--- config.mk ---
export PLATFORM = ihp-sg13g2
export DESIGN_NAME = fft_frame_loader
export DESIGN_NICKNAME = d
export VERILOG_FILES = /design/src/rtl/fft_pkg.sv /design/src/rtl/fft_sample_bank.sv /design/src/rtl/fft_frame_loader.sv
export SDC_FILE = /design/constraint.sdc
export NUM_CORES = 1
export LEC_CHECK = 0
export BUFFER_PORTS_ARGS = -buffer_cell sg13g2_buf_2
export CELL_PAD_IN_SITES_DETAIL_PLACEMENT = 1
export CELL_PAD_IN_SITES_GLOBAL_PLACEMENT = 1
export CORE_MARGIN = 30
export CORE_UTILIZATION = 49
export CTS_BUF_LIST = sg13g2_buf_8
export CTS_CLUSTER_SIZE = 7
export DETAILED_ROUTE_END_ITERATION = 6
export PLACE_DENSITY = 0.95
export SETUP_SLACK_MARGIN = 0.1
export SKIP_LAST_GASP = 1
export SYNTH_ARGS = -nofsm -noshare
export SYNTH_HDL_FRONTEND = slang
export SYNTH_SLANG_ARGS = --single-unit
--- constraint.sdc ---
create_clock -name clk -period 1.9 [get_ports clk]
set_input_delay 0.285 -clock clk [delete_from_list [all_inputs] [get_ports clk]]
set_output_delay 0.285 -clock clk [all_outputs]
set_load 0.05 [all_outputs]
--- src/rtl/fft_pkg.sv ---
// Shared types and constants for the 8-point FFT datapath.
// Used by the frame loader and the core.
package fft_pkg;

  localparam int DW       = 32;
  localparam int N_POINTS = 8;
  localparam int IDX_W    = 3;

  typedef enum logic [1:0] {
    FILL  = 2'd0,
    START = 2'd1,
    WAIT  = 2'd2
  } state_t;

  // IEEE-754 single 1.0, also the W^0 twiddle in the core
  localparam logic [31:0] FP_ONE = 32'h3F80_0000;

endpackage

--- src/rtl/fft_sample_bank.sv ---
// Eight complex sample registers, one written per cycle.
// All slots are exposed in parallel to the core.
module fft_sample_bank
  import fft_pkg::*;
#(
  parameter int W = DW
) (
  input  logic                    clk,
  input  logic                    rst_n,
  input  logic                    we,
  input  logic [IDX_W-1:0]        widx,
  input  logic [W-1:0]            wr_real,
  input  logic [W-1:0]            wr_imag,
  output logic [N_POINTS*W-1:0]   rd_real,
  output logic [N_POINTS*W-1:0]   rd_imag
);

  logic [N_POINTS-1:0][W-1:0] re_q;
  logic [N_POINTS-1:0][W-1:0] im_q;

  // write the addressed slot; others hold
  always_ff @(posedge clk or negedge rst_n) begin
    if (!rst_n) begin
      re_q <= '0;
      im_q <= '0;
    end else if (we) begin
      re_q[widx] <= wr_real;
      im_q[widx] <= wr_imag;
    end
  end

  assign rd_real = re_q;
  assign rd_imag = im_q;

endmodule

--- src/rtl/fft_frame_loader.sv ---
// Serial-to-parallel frame loader for the 8-point FFT core.
// Fills 8 samples, strobes start, holds until done or timeout.
module fft_frame_loader
  import fft_pkg::*;
#(
  parameter int DW      = 32,
  parameter int TIMEOUT = 255
) (
  input  logic          clk,
  input  logic          rst_n,
  input  logic          in_valid,
  output logic          in_ready,
  input  logic [DW-1:0] in_real,
  input  logic [DW-1:0] in_imag,
  input  logic          in_mode,
  output logic          fft_str_sig,
  output logic          fft_switch,
  output logic [DW-1:0] fft_real_x0,
  output logic [DW-1:0] fft_real_x1,
  output logic [DW-1:0] fft_real_x2,
  output logic [DW-1:0] fft_real_x3,
  output logic [DW-1:0] fft_real_x4,
  output logic [DW-1:0] fft_real_x5,
  output logic [DW-1:0] fft_real_x6,
  output logic [DW-1:0] fft_real_x7,
  output logic [DW-1:0] fft_imag_x0,
  output logic [DW-1:0] fft_imag_x1,
  output logic [DW-1:0] fft_imag_x2,
  output logic [DW-1:0] fft_imag_x3,
  output logic [DW-1:0] fft_imag_x4,
  output logic [DW-1:0] fft_imag_x5,
  output logic [DW-1:0] fft_imag_x6,
  output logic [DW-1:0] fft_imag_x7,
  input  logic          fft_done_sig,
  input  logic          fft_error,
  output logic          busy,
  output logic          frame_err,
  output logic          timeout_err,
  input  logic          err_clr,
  output logic [15:0]   frame_cnt
);

  localparam logic [7:0] TMO_LAST = 8'(TIMEOUT - 1);

  state_t            state_q, state_d;
  logic [IDX_W-1:0]  idx_q;
  logic              mode_pend_q;
  logic              sw_q;
  logic [7:0]        wait_q;
  logic              ferr_q, terr_q;
  logic [15:0]       cnt_q;

  logic              accept, last;
  logic              done_ok, tmo_hit;
  logic              ferr_set;

  logic [N_POINTS*DW-1:0] rd_real, rd_imag;

  assign in_ready = rst_n & (state_q == FILL);
  assign accept   = in_valid & in_ready;
  assign last     = accept & (idx_q == IDX_W'(N_POINTS - 1));
  assign ferr_set = (state_q == WAIT) & fft_error;

  // next state and per-state strobes
  always_comb begin
    state_d     = state_q;
    fft_str_sig = 1'b0;
    busy        = 1'b0;
    done_ok     = 1'b0;
    tmo_hit     = 1'b0;
    unique case (state_q)
      FILL: begin
        if (last) state_d = START;
      end
      START: begin
        fft_str_sig = 1'b1;
        busy        = 1'b1;
        state_d     = WAIT;
      end
      WAIT: begin
        busy = 1'b1;
        if (fft_done_sig) begin
          done_ok = 1'b1;
          state_d = FILL;
        end else if (wait_q == TMO_LAST) begin
          tmo_hit = 1'b1;
          state_d = FILL;
        end
      end
      default: state_d = FILL;
    endcase
  end

  // state register
  always_ff @(posedge clk or negedge rst_n) begin
    if (!rst_n) state_q <= FILL;
    else        state_q <= state_d;
  end

  // write index, pending mode and held mode
  always_ff @(posedge clk or negedge rst_n) begin
    if (!rst_n) begin
      idx_q       <= '0;
      mode_pend_q <= 1'b0;
      sw_q        <= 1'b1;
    end else if (accept) begin
      idx_q <= idx_q + 1'b1;
      if (idx_q == '0) mode_pend_q <= in_mode;
      if (last)        sw_q        <= mode_pend_q;
    end
  end

  // wait-cycle counter, cleared on start
  always_ff @(posedge clk or negedge rst_n) begin
    if (!rst_n)                wait_q <= '0;
    else if (state_q == START) wait_q <= '0;
    else if (state_q == WAIT)  wait_q <= wait_q + 8'd1;
  end

  // sticky flags (set beats clear) and frame counter
  always_ff @(posedge clk or negedge rst_n) begin
    if (!rst_n) begin
      ferr_q <= 1'b0;
      terr_q <= 1'b0;
      cnt_q  <= '0;
    end else begin
      ferr_q <= ferr_set | (ferr_q & ~err_clr);
      terr_q <= tmo_hit  | (terr_q & ~err_clr);
      if (done_ok) cnt_q <= cnt_q + 16'd1;
    end
  end

  fft_sample_bank #(
    .W (DW)
  ) u_bank (
    .clk     (clk),
    .rst_n   (rst_n),
    .we      (accept),
    .widx    (idx_q),
    .wr_real (in_real),
    .wr_imag (in_imag),
    .rd_real (rd_real),
    .rd_imag (rd_imag)
  );

  assign fft_switch  = sw_q;
  assign frame_err   = ferr_q;
  assign timeout_err = terr_q;
  assign frame_cnt   = cnt_q;

  assign fft_real_x0 = rd_real[0*DW +: DW];
  assign fft_real_x1 = rd_real[1*DW +: DW];
  assign fft_real_x2 = rd_real[2*DW +: DW];
  assign fft_real_x3 = rd_real[3*DW +: DW];
  assign fft_real_x4 = rd_real[4*DW +: DW];
  assign fft_real_x5 = rd_real[5*DW +: DW];
  assign fft_real_x6 = rd_real[6*DW +: DW];
  assign fft_real_x7 = rd_real[7*DW +: DW];
  assign fft_imag_x0 = rd_imag[0*DW +: DW];
  assign fft_imag_x1 = rd_imag[1*DW +: DW];
  assign fft_imag_x2 = rd_imag[2*DW +: DW];
  assign fft_imag_x3 = rd_imag[3*DW +: DW];
  assign fft_imag_x4 = rd_imag[4*DW +: DW];
  assign fft_imag_x5 = rd_imag[5*DW +: DW];
  assign fft_imag_x6 = rd_imag[6*DW +: DW];
  assign fft_imag_x7 = rd_imag[7*DW +: DW];

endmodule

# Word level (Yosys, flattened, before mapping)
# Cells that the tools add are included.
[word_totals]
elab_cells = 69
out_inout_bits = 534
reg_bits = 545
in_bits = 71
[classes]
order_cmp = 2
n_mux = 17
reduce_logical = 8
bitwise_logic = 9
addsub = 3
n_eq_ne = 6
[ops]
columns = ["cell", "n"]
rows = [
  ["bitwise mux 256 bit", 2],
  ["demux 32 bit (select 3 bit)", 1],
  ["2-to-1 mux 32 bit", 1],
  ["adder 16 x 1 -> 16 bit (second input constant)", 1],
  ["2-to-1 mux 8 bit", 2],
  ["adder 8 x 1 -> 8 bit (second input constant)", 1],
  ["equality test 8 bit (second input constant)", 1],
  ["2-to-1 mux 1 bit", 7],
  ["AND 1 bit", 6],
  ["2-to-1 mux 2 bit", 3],
  ["one-hot mux 2 bit (3 select lines)", 1],
  ["AND reduction 2 bit", 3],
  ["< comparator 3 x 4 -> 1 bit (second input constant)", 1],
  ["adder 3 x 1 -> 3 bit (second input constant)", 1],
  ["equality test 3 bit (second input constant)", 1],
  ["greater-or-equal comparator 3 x 1 -> 1 bit (second input constant)", 1],
  ["logical NOT 3 bit", 1],
  ["inequality test 3 bit (second input constant)", 1],
  ["equality test 2 x 1 -> 1 bit (second input constant)", 1],
  ["equality test 2 bit (second input constant)", 1],
  ["logical NOT 2 bit", 1],
  ["inequality test 2 bit (second input constant)", 1],
  ["OR 1 bit", 2],
  ["nonzero test 2 bit", 1],
  ["other kinds (3)", 3],
]

# Depth between registers and ports, before layout
# Gate-level depths: netlist (run 1).
[logic_depth]
ltp_word = 6
ltp_mapped = 8

# Cells and area by module
# From an unflattened synthesis (run 1), not the netlist that was laid out.
[unflattened]
hier_cells = 1304
area_unflattened_um2 = 39582.9
[by_module_without_submodules]
columns = ["mod", "cells_each", "instances", "seq_area_each_um2", "area_per_inst_um2"]
rows = [
  ["fft_sample_bank", 1159, 1, 25082.3, 36797.8],
  ["fft_frame_loader", 145, 1, 1616.6, 2785.1],
]

# Worst setup path after synthesis (run 1)
# OpenSTA, ideal clock, no wires.
[synth_path]
path_kind = "input to register"
from = "input port rst_n"
to = "register u_bank.im_q (netlist bit u_bank.rd_imag[192])"
cell_stages = 6
required_ns = 1.777
slack_ns = 0.616
t_arrival_ns = 1.161
n_path_buf = 2
setup_ns = 0.123
cell_sequence = "nand3b_1 nand2b_2 nor4_1 buf_8 buf_8 mux2_1"
[synth_between]
elab_chain_cells = 2
[synth_lines]
columns = ["item", "line", "rtl"]
rows = [
  ["from (decl)", "fft_frame_loader.sv:10", "input logic rst_n,"],
  ["AND 1 bit", "fft_frame_loader.sv:59", "assign in_ready = rst_n & (state_q == FILL);"],
  ["AND 1 bit", "fft_frame_loader.sv:60", "assign accept = in_valid & in_ready;"],
  ["to (signal, indexed assignment)", "fft_sample_bank.sv:28", "im_q[widx] <= wr_imag;"],
  ["to (decl)", "fft_sample_bank.sv:19", "logic [N_POINTS-1:0][W-1:0] im_q;"],
]
# Every way passes these cells.
# A chain may end at the register's enable or synchronous reset.

# Final worst setup path (run 1)
[layout_path]
from = "register state_q[0]"
to = "register u_bank.re_q (netlist bit u_bank.rd_real[193])"
[layout_between]
elab_chain_cells = 3
[layout_lines]
columns = ["item", "line", "rtl"]
rows = [
  ["from (decl)", "fft_frame_loader.sv:45", "state_t state_q, state_d;"],
  ["from (signal assigned)", "fft_frame_loader.sv:97", "else state_q <= state_d;"],
  ["logical NOT 2 bit", "fft_frame_loader.sv:59", ""],
  ["AND 1 bit", "fft_frame_loader.sv:59", ""],
  ["AND 1 bit", "fft_frame_loader.sv:60", ""],
  ["to (signal, indexed assignment)", "fft_sample_bank.sv:27", "re_q[widx] <= wr_real;"],
  ["to (decl)", "fft_sample_bank.sv:18", "logic [N_POINTS-1:0][W-1:0] re_q;"],
]
# Every way passes these cells.

==> flow_metrics.py, run 1 <==
metrics = {
    "detailed_routing": {
        "dr_wl_metal4_um": 2950,
        "avgViaCountPerCell": 6.96,
        "drc": 0,
        "drtAntennaViolNets": 0,
        "drtPass1Iterations": 5,
        "drt-metal2-wl_um": 62100,
        "vias": 14500,
        "wl_metal3_um": 50000,
        "wl_per_cell_um": 55.2,
        "drtIter0Drc": 966,
        "wl_um": 115000,
    },
    "pwr": {
        "ir_worst_vdd_v": 0.0107,
        "combPwrFrac_pct": 36.4,
        "switching_share_pct": 36.0,
        "fin_total_pwr_mw": 49.9,
        "leakagePower_nw": 2170,
        "seq_power_share_pct": 50.1,
        "clkPwrFrac_pct": 13.5,
        "p_int_mw": 31.9,
        "power_density_mw_per_mm2": 1070,
        "p_switching_mw": 17.9,
    },
    "sta": {
        "fin_crit_sh_pct": 88.0,
        "post-route-min-period_ns": 1.67,
        "slew_headroom_pct": 83.5,
        "skew_ns": 0.0104,
        "rsz0062_at_grt": "no",
        "worst_slew_pin_slew_ns": 0.414,
        "tns_ns": 0,
        "worst_slack_ns": 0.228,
        "fanout_violations": 1,
        "finalHoldViolations": 0,
        "drv_slew": 0,
        "fmax_mhz": 598,
        "setup_viol_count_final": 0,
    },
    "clock_network": {
        "htree_levels": 4,
        "insertion_delay_ns": 0.36,
        "cts_num_sinks": 545,
        "root_buffer": "buf_8",
        "clockBufferDepth": 3,
        "cts-buffers-inserted": 95,
        "cts_hold_buf": 0,
        "clk_pin_slew_worst_paths_ns": 0.03,
        "cts_tree": "built",
    },
    "die": {
        "pin_count": 605,
        "core_mm2": 0.0788,
        "initial_core_util_pct": 49.5,
        "fp.dieH_um": 342,
        "nWellTaps": 0,
        "num_rows": 74,
        "dieWidth_um": 342,
        "die_area_mm2": 0.117,
    },
    "placement": {
        "pre_cts_ws_ns": 0.00161,
        "dpl_cell_area_mm2": 0.0445,
        "dp_hpwl_um": 88900,
        "place.port_buffers": 604,
        "gp_congestion": 0.641,
    },
    "finish": {
        "final_util_pct": 59.4,
        "drive_above_1_share_pct": 36.6,
        "layout_commonest_cell": "buf_2",
        "nNetsFinal": 2156,
        "fin_area_mm2": 0.0468,
        "final_cell_mix": "643 x buf_2, 545 x dfrbpq_1, 514 x mux2_1",
        "antenna_cells": 0,
        "area_growth_pct": 20.0,
    },
    "global_routing": {
        "grt_pass1_wl_um": 157000,
        "grt_max_degree": 17,
        "grt_antenna_before_repair": 0,
        "grt_use_total_pct": 12.4,
        "grt_pass1_vias": 15400,
        "grt_overflow": 0,
    },
    "setup_path": {
        "worstPathRequired_ns": 2.13,
        "r2r_start": "state_q[0]",
        "r2r_end": "u_bank.rd_real[193]",
        "crit_type": "reg -> reg",
        "end_kind": "flip-flop",
        "r2r_slack_ns": 0.23,
        "crit_path_max_fanout": 8,
        "cp.arrival_ns": 1.90,
        "cp-start-kind": "flip-flop",
        "r2r_cells": 6,
    },
    "hold_path": {
        "hold_depth": 3,
        "min_to": "frame_err",
        "min_path_type": "in -> reg",
        "hp-start": "fft_error",
    },
    "synthesis": {
        "synth.yosys.seq_area_share_pct": 68.5,
        "syn_nets": 1389,
        "ys_types": 31,
        "synth_area_mm2": 0.0390,
        "yosys_warnings": 1,
        "synth.avg_cell_area_um2": 29.6,
        "synth_cells": 1318,
        "synth-seq-cells": 545,
    },
    "run_status": {
        "failed_checks": "fanout limit",
        "outcome": "complete, but fails checks",
    },
    "run": {
        "max_cap_violations": 0,
    },
}
worst max-delay path: stages, from the launching register on:
cell	delay [ns]
dfrbpq_1	0.18
nand3b_1	0.19
nand2b_2	0.23
nor4_1	0.30
buf_4	0.26
buf_1	0.17
mux2_1	0.22
how the worst max path moves through the flow:
stage                    start  slack, ns  cells after the start                  end
floorplan                rst_n       0.62                      6  u_bank.rd_imag[192]
global placement         rst_n       0.13                      7  u_bank.rd_real[193]
detailed placement       rst_n      0.002                      8   u_bank.rd_imag[95]
CTS                 state_q[0]       0.19                      7   u_bank.rd_real[77]
global route        state_q[0]       0.13                      6  u_bank.rd_real[193]
finish              state_q[0]       0.23                      6  u_bank.rd_real[193]
state kept, by name, indices dropped and copies added, names as in the netlist, 2 cells and up:
| name | flops |
|---|---|
| u_bank.rd_imag | 256 |
| u_bank.rd_real | 256 |
| frame_cnt | 16 |
| wait_q | 8 |
| idx_q | 3 |
| state_q | 2 |
layer usage:
layer	up-vias	GRT usage [%]	share of wire (%)
Metal1	6575	-	-
Metal2	7623	31.2	54
Metal3	313	19.0	43
Metal4	2	0.413	2.6
Metal5	-	0	0.018
kinds of logic after synthesis:
logic type | synth area share [%]
muxes | 23.9
buffers and inverters | 4.59
and+or+nand+nor | 1.85
AOI/OAI and AO/OA | 0.483
xor gates and xnor gates | 0.707
DFF | 68.5
cells in the mapped netlist, drive strengths merged:
| master | n | area share (%) |
|---|---|---|
| nor2b | 3 | 0.070 |
| or2 | 2 | 0.047 |
| a22oi | 5 | 0.14 |
| or3 | 2 | 0.065 |
| dfrbpq | 545 | 68 |
| nand2 | 16 | 0.30 |
| nor4 | 7 | 0.31 |
| xnor2 | 16 | 0.60 |
| nand3b | 2 | 0.065 |
| nand4 | 5 | 0.14 |
| and3 | 1 | 0.033 |
| buf | 134 | 4.4 |
| nand3 | 11 | 0.26 |
| o21ai | 9 | 0.21 |
| mux2 | 514 | 24 |
| and2 | 4 | 0.093 |
| nor2 | 4 | 0.074 |
| a21o | 2 | 0.065 |
| inv | 15 | 0.21 |
| and4 | 2 | 0.074 |
| a21oi | 3 | 0.070 |
| nor3 | 9 | 0.21 |
| or4 | 1 | 0.037 |
| nand2b | 3 | 0.084 |
| xor2 | 3 | 0.11 |
timing repair:
item	4_1_cts	5_1_grt
gates resized for setup	0	1
endpoints found under the setup margin	0	8
setup buffers	0	0
cell type report:
| cell class | instances | area [µm²] |
|---|---|---|
| Fill cell | 4373 | 32000 |
| Inverter | 15 | 83.5 |
| Multi-Input combinational cell | 624 | 10500 |
| Clock inverter | 1 | 5.44 |
| Clock buffer | 97 | 2290 |
| Timing Repair Buffer | 804 | 7220 |
| Sequential cell | 545 | 26700 |
power by group through the flow:
stage / Sequential [mW] / Combinational (mW) / Clock [mW]
3_3_place_gp: 24.6 / 17.6 / 0
3_5_place_dp: 24.9 / 18.1 / 0
6_report: 25.0 / 18.2 / 6.74
5_1_grt: 25.3 / 18.7 / 7.11
4_1_cts: 24.9 / 18.2 / 6.71
2_1_floorplan: 32.4 / 3.64 / 0
per-stage QoR:
step | hold slack [ns] | instances
5_1_grt | 0.0729 | 2086
2_1_floorplan | 0.247 | 1318
3_3_place_gp | 0.271 | 1987
4_1_cts | 0.0729 | 2086
3_5_place_dp | 0.276 | 1988
6_report | 0.122 | 2086
Power figures use the tool's default switching activity.
==> run 2: changes to the inputs <==
--- a/config.mk
+++ b/config.mk
@@ -8,2 +8,3 @@
 export BUFFER_PORTS_ARGS = -buffer_cell sg13g2_buf_2
+export CAP_MARGIN = 5
 export CELL_PAD_IN_SITES_DETAIL_PLACEMENT = 1
--- a/constraint.sdc
+++ b/constraint.sdc
@@ -3,2 +3,2 @@
 set_output_delay 0.285 -clock clk [all_outputs]
-set_load 0.05 [all_outputs]
+set_load 0.01 [all_outputs]
==> flow_metrics.py, run 2 (synthesis results as in run 1) <==
metrics = {
    "hold_path": {
        "hp-start": "in_mode",
        "min_to": "mode_pend_q",
        "min_path_type": "in -> reg",
        "hold_depth": 2,
    },
    "placement": {
        "gp_congestion": 0.636,
        "dp_hpwl_um": 88300,
        "place.port_buffers": 604,
    },
    "detailed_routing": {
        "wl_per_cell_um": 54.3,
        "drtPass1Iterations": 5,
        "wl_metal3_um": 49100,
        "avgViaCountPerCell": 6.88,
        "drt-metal2-wl_um": 61900,
        "drc": 0,
        "drtAntennaViolNets": 0,
        "wl_um": 114000,
        "drtIter0Drc": 880,
        "vias": 14400,
        "dr_wl_metal4_um": 2650,
    },
    "sta": {
        "finalHoldViolations": 0,
        "post-route-min-period_ns": 1.65,
        "fin_crit_sh_pct": 86.8,
        "slew_headroom_pct": 82.3,
        "skew_ns": 0.00861,
        "drv_slew": 0,
        "fmax_mhz": 606,
        "worst_slew_pin_slew_ns": 0.445,
        "whs_ns": 0.137,
        "fanout_violations": 1,
        "rsz0062_at_grt": "no",
        "setup_viol_count_final": 0,
    },
    "run_status": {
        "failed_checks": "fanout limit",
        "outcome": "complete, but fails checks",
    },
    "clock_network": {
        "postCtsSetupBuffers": 0,
        "cts_tree": "built",
        "cts_hold_buf": 0,
        "clk_pin_slew_worst_paths_ns": 0.03,
        "htree_levels": 4,
        "clockBufferDepth": 3,
        "cts-buffers-inserted": 95,
        "insertion_delay_ns": 0.35,
        "cts.repair.resized": 0,
        "cts_num_sinks": 545,
        "root_buffer": "buf_8",
    },
    "global_routing": {
        "grt_pass1_wl_um": 155000,
        "grt_max_degree": 17,
        "grt_antenna_before_repair": 0,
        "grt_use_total_pct": 12.2,
        "grt_overflow": 0,
        "grt_pass1_vias": 15300,
    },
    "setup_path": {
        "cp.arrival_ns": 1.88,
        "end_kind": "flip-flop",
        "cp_slowest_cell": "nor4_1",
        "r2r_slack_ns": 0.25,
        "cpLargestDelayFamily": "simple AND/OR/NAND/NOR gates",
        "cp_slowest_stage_delay_ns": 0.35,
        "r2r_end": "u_bank.rd_real[218]",
        "critPathBufInv": 2,
        "worstPathRequired_ns": 2.13,
        "r2r_start": "state_q[0]",
        "crit_path_frequent_cell": "buf_2",
        "r2r_cells": 6,
        "path_cells": "nand3b_1, nand2b_2, nor4_1, buf_2, buf_2, mux2_1",
        "cp-start-kind": "flip-flop",
        "crit_path_max_fanout": 8,
        "crit_type": "reg -> reg",
    },
    "finish": {
        "n_fill_cell": 4350,
        "drive_above_1_share_pct": 37.2,
        "nNetsFinal": 2161,
        "register_area_mm2": 0.0267,
        "final_cell_mix": "639 x buf_2, 545 x dfrbpq_1, 514 x mux2_1",
        "final_util_pct": 59.8,
        "layout_commonest_cell": "buf_2",
        "multi_input_area_mm2": 0.0105,
        "antenna_cells": 0,
        "area_growth_pct": 20.9,
    },
    "pwr": {
        "fin_total_pwr_mw": 42.4,
        "ir_worst_vdd_v": 0.00838,
        "leakagePower_nw": 2170,
        "power_density_mw_per_mm2": 900,
    },
    "die": {
        "pin_count": 605,
        "num_rows": 74,
        "dieWidth_um": 342,
        "core_mm2": 0.0788,
        "fp.dieH_um": 342,
        "initial_core_util_pct": 49.5,
        "die_area_mm2": 0.117,
        "nWellTaps": 0,
    },
    "run": {
        "max_cap_violations": 0,
    },
}
[run 2: cell count changes in the layout (fill, tap and decap cells not counted)]
cell    previous run  this run
buf_16             0         1
buf_4              6         8
buf_2            643       639
buf_1            144       134
buf_8            108       124
[run 2: power by group]
part / switching, mW / internal, mW
registers: 2.30 / 22.6
logic: 5.34 / 5.47
clock network: 2.96 / 3.75
total: 10.6 / 31.8
[run 2: final cells by class]
| class | instances | share of cell area (%) |
|---|---|---|
| sequential | 545 | 56.6 |
| multi-input combinational | 624 | 22.3 |
| timing repair buffer | 809 | 16.0 |
| clock buffer | 97 | 4.85 |
| inverter | 15 | 0.177 |
| clock inverter | 1 | 0.0115 |
[run 2: worst max path at each step]
stage / start / to / slack [ns] / cells after the start
global route: state_q[0] / u_bank.rd_real[218] / 0.14 / 6
floorplan: rst_n / u_bank.rd_imag[192] / 0.62 / 6
global placement: rst_n / u_bank.rd_real[210] / 0.05 / 7
detailed placement: rst_n / u_bank.rd_real[213] / -0.008 / 7
finish: state_q[0] / u_bank.rd_real[218] / 0.25 / 6
CTS: state_q[1] / fft_str_sig / 0.25 / 6
[run 2: worst reg2reg max path, stage by stage (launching register included)]
cell,delay (ns)
dfrbpq_1,0.18
nand3b_1,0.17
nand2b_2,0.21
nor4_1,0.36
buf_2,0.22
buf_2,0.18
mux2_1,0.20
[run 2: per-stage QoR]
step                area, µm²  cells  setup TNS [ns]  setup WS (ns)
floorplan               39000   1318               0          0.617
global placement        44900   1993               0         0.0549
detailed placement      44900   1993        -0.00759       -0.00753
CTS                     47200   2091               0          0.250
global route            47200   2091               0          0.143
finish                  47200   2091               0          0.250
[run 2: metal layers]
metal | global-route usage [%] | share of wire (%) | up-vias
Metal2 | 30.8 | 54 | 7526
Metal3 | 18.7 | 43 | 287
Metal1 | - | - | 6571
Metal4 | 0.500 | 2.3 | 2
Metal5 | 0 | 0.0026 | -
==> run 3: changes to the inputs <==
Settings changed: ABC_AREA set to 0, CORE_ASPECT_RATIO set to 0.7, CORE_MARGIN 30 to unset.
==> flow_metrics.py, run 3 (synthesis results as in run 1) <==
metrics = {
    "pwr": {
        "switching_share_pct": 24.2,
        "leakagePower_nw": 2180,
        "p_switching_mw": 10.1,
        "combPwrFrac_pct": 24.2,
        "power_density_mw_per_mm2": 895,
        "p_int_mw": 31.8,
        "ir_worst_vdd_v": 0.00814,
        "fin_total_pwr_mw": 41.9,
        "clkPwrFrac_pct": 16.0,
        "seq_power_share_pct": 59.8,
    },
    "clock_network": {
        "cts_num_sinks": 545,
        "clk_pin_slew_worst_paths_ns": 0.03,
        "cts_hold_buf": 0,
        "root_buffer": "buf_8",
        "cts-buffers-inserted": 95,
        "insertion_delay_ns": 0.34,
        "clockBufferDepth": 3,
        "htree_levels": 4,
        "cts_tree": "built",
    },
    "run": {
        "max_cap_violations": 0,
    },
    "setup_path": {
        "critPathBufInv": 3,
        "path_cells": "nand3b_1, buf_4, nor3_1, and2_1, buf_4, buf_1, mux2_1",
        "r2r_slack_ns": 0.23,
        "crit_path_max_fanout": 8,
        "r2r_start": "state_q[0]",
        "r2r_end": "u_bank.rd_real[127]",
        "crit_type": "reg -> reg",
        "end_kind": "flip-flop",
        "cp-start-kind": "flip-flop",
        "crit_path_frequent_cell": "buf_4",
        "cp.arrival_ns": 1.89,
        "cp_slowest_cell": "dfrbpq_1",
        "r2r_cells": 7,
        "cp_slowest_stage_delay_ns": 0.27,
        "worstPathRequired_ns": 2.13,
        "cpLargestDelayFamily": "simple AND/OR/NAND/NOR gates",
    },
    "hold_path": {
        "min_path_type": "in -> reg",
        "hp-start": "fft_error",
        "hold_depth": 3,
        "min_to": "frame_err",
    },
    "die": {
        "core_mm2": 0.0789,
        "initial_core_util_pct": 49.5,
        "num_rows": 62,
        "pin_count": 605,
        "dieWidth_um": 372,
        "nWellTaps": 0,
        "fp.dieH_um": 271,
        "die_area_mm2": 0.101,
    },
    "run_status": {
        "failed_checks": "fanout limit",
        "outcome": "complete, but fails checks",
    },
    "global_routing": {
        "grt_antenna_before_repair": 0,
        "grt_max_degree": 17,
        "grt_pass1_wl_um": 145000,
        "grt_use_total_pct": 12.8,
        "grt_overflow": 0,
        "grt_pass1_vias": 15300,
    },
    "detailed_routing": {
        "dr_wl_metal4_um": 2060,
        "wl_metal3_um": 40400,
        "wl_um": 103000,
        "wl_per_cell_um": 49.4,
        "highest_layer": "Metal4",
        "drtIter0Drc": 1042,
        "drt-metal2-wl_um": 60800,
        "vias": 14300,
        "drc": 0,
        "drtPass1Iterations": 4,
        "avgViaCountPerCell": 6.85,
        "drtAntennaViolNets": 0,
    },
    "finish": {
        "nNetsFinal": 2159,
        "drive_above_1_share_pct": 36.6,
        "area_growth_pct": 20.0,
        "n_fill_cell": 4347,
        "antenna_cells": 0,
        "final_cell_mix": "644 x buf_2, 545 x dfrbpq_1, 514 x mux2_1",
        "layout_commonest_cell": "buf_2",
    },
    "sta": {
        "drv_slew": 0,
        "slew_headroom_pct": 84.8,
        "post-route-min-period_ns": 1.67,
        "fanout_violations": 1,
        "fmax_mhz": 600,
        "setup_viol_count_final": 0,
        "tns_ns": 0,
        "skew_ns": 0.00977,
        "finalHoldViolations": 0,
        "fin_crit_sh_pct": 87.7,
        "worst_slew_pin_slew_ns": 0.382,
        "rsz0062_at_grt": "no",
    },
    "placement": {
        "gp_congestion": 0.526,
        "place.port_buffers": 604,
        "dp_hpwl_um": 79100,
    },
}
==> run 3: cell types whose count changed in the layout (fill, tap and decap cells not counted), sizes merged <==
cell / delta
buf: -2
==> run 3: final cells by class <==
| cell class | instances | area (µm²) | area share, % |
|---|---|---|---|
| clock buffer | 97 | 2290 | 4.89 |
| multi-input combinational | 624 | 10500 | 22.5 |
| sequential | 545 | 26700 | 57.0 |
| inverter | 15 | 83.5 | 0.178 |
| clock inverter | 1 | 5.44 | 0.0116 |
| timing repair buffer | 807 | 7230 | 15.4 |
==> run 3: worst max-delay path by stage <==
stage	to	cells past startpoint	startpoint
after global routing	u_bank.rd_real[127]	7	state_q[0]
final	u_bank.rd_real[127]	7	state_q[0]
after floorplan	u_bank.rd_imag[192]	6	rst_n
after global placement	u_bank.rd_real[159]	8	rst_n
after detailed placement	u_bank.rd_imag[221]	8	rst_n
after CTS	u_bank.rd_imag[222]	7	state_q[0]
==> run 3: power groups by stage <==
| stage | clock network, mW | registers [mW] | logic (mW) |
|---|---|---|---|
| floorplan | 0 | 25.1 | 3.62 |
| global placement | 0 | 24.8 | 9.63 |
| detailed placement | 0 | 25.0 | 10.1 |
| CTS | 6.71 | 25.0 | 10.2 |
| global route | 7.15 | 25.4 | 10.7 |
| finish | 6.72 | 25.0 | 10.1 |
==> run 3: per-stage QoR <==
| step | instances | cell area (µm²) | utilization (%) | hold WS (ns) | worst slack (ns) |
|---|---|---|---|---|---|
| 6_report | 2089 | 46800 | 59.4 | 0.129 | 0.234 |
| 2_1_floorplan | 1318 | 39000 | - | 0.247 | 0.617 |
| 4_1_cts | 2088 | 46800 | 59.3 | 0.0891 | 0.147 |
| 5_1_grt | 2089 | 46800 | 59.4 | 0.0945 | 0.115 |
| 3_5_place_dp | 1990 | 44500 | 56.4 | 0.277 | 0.0602 |
| 3_3_place_gp | 1990 | 44500 | 56.4 | 0.259 | 0.101 |
==> run 3: metal layers <==
| metal | track usage [%] | vias to the layer above |
|---|---|---|
| Metal4 | 0.307 | 0 |
| Metal3 | 18.2 | 252 |
| Metal5 | 0 | - |
| Metal2 | 34.4 | 7497 |
| Metal1 | - | 6561 |
==> run 3: timing repair <==
item | 4_1_cts | 5_1_grt
resized for setup | 0 | 2
setup endpoints to repair | 0 | 129
setup buffers | 0 | 1
==> run 3: worst reg2reg max path, stage by stage, from the launching register on <==
cell	delay, ns
dfrbpq_1	0.27
nand3b_1	0.15
buf_4	0.10
nor3_1	0.16
and2_1	0.23
buf_4	0.20
buf_1	0.22
mux2_1	0.22
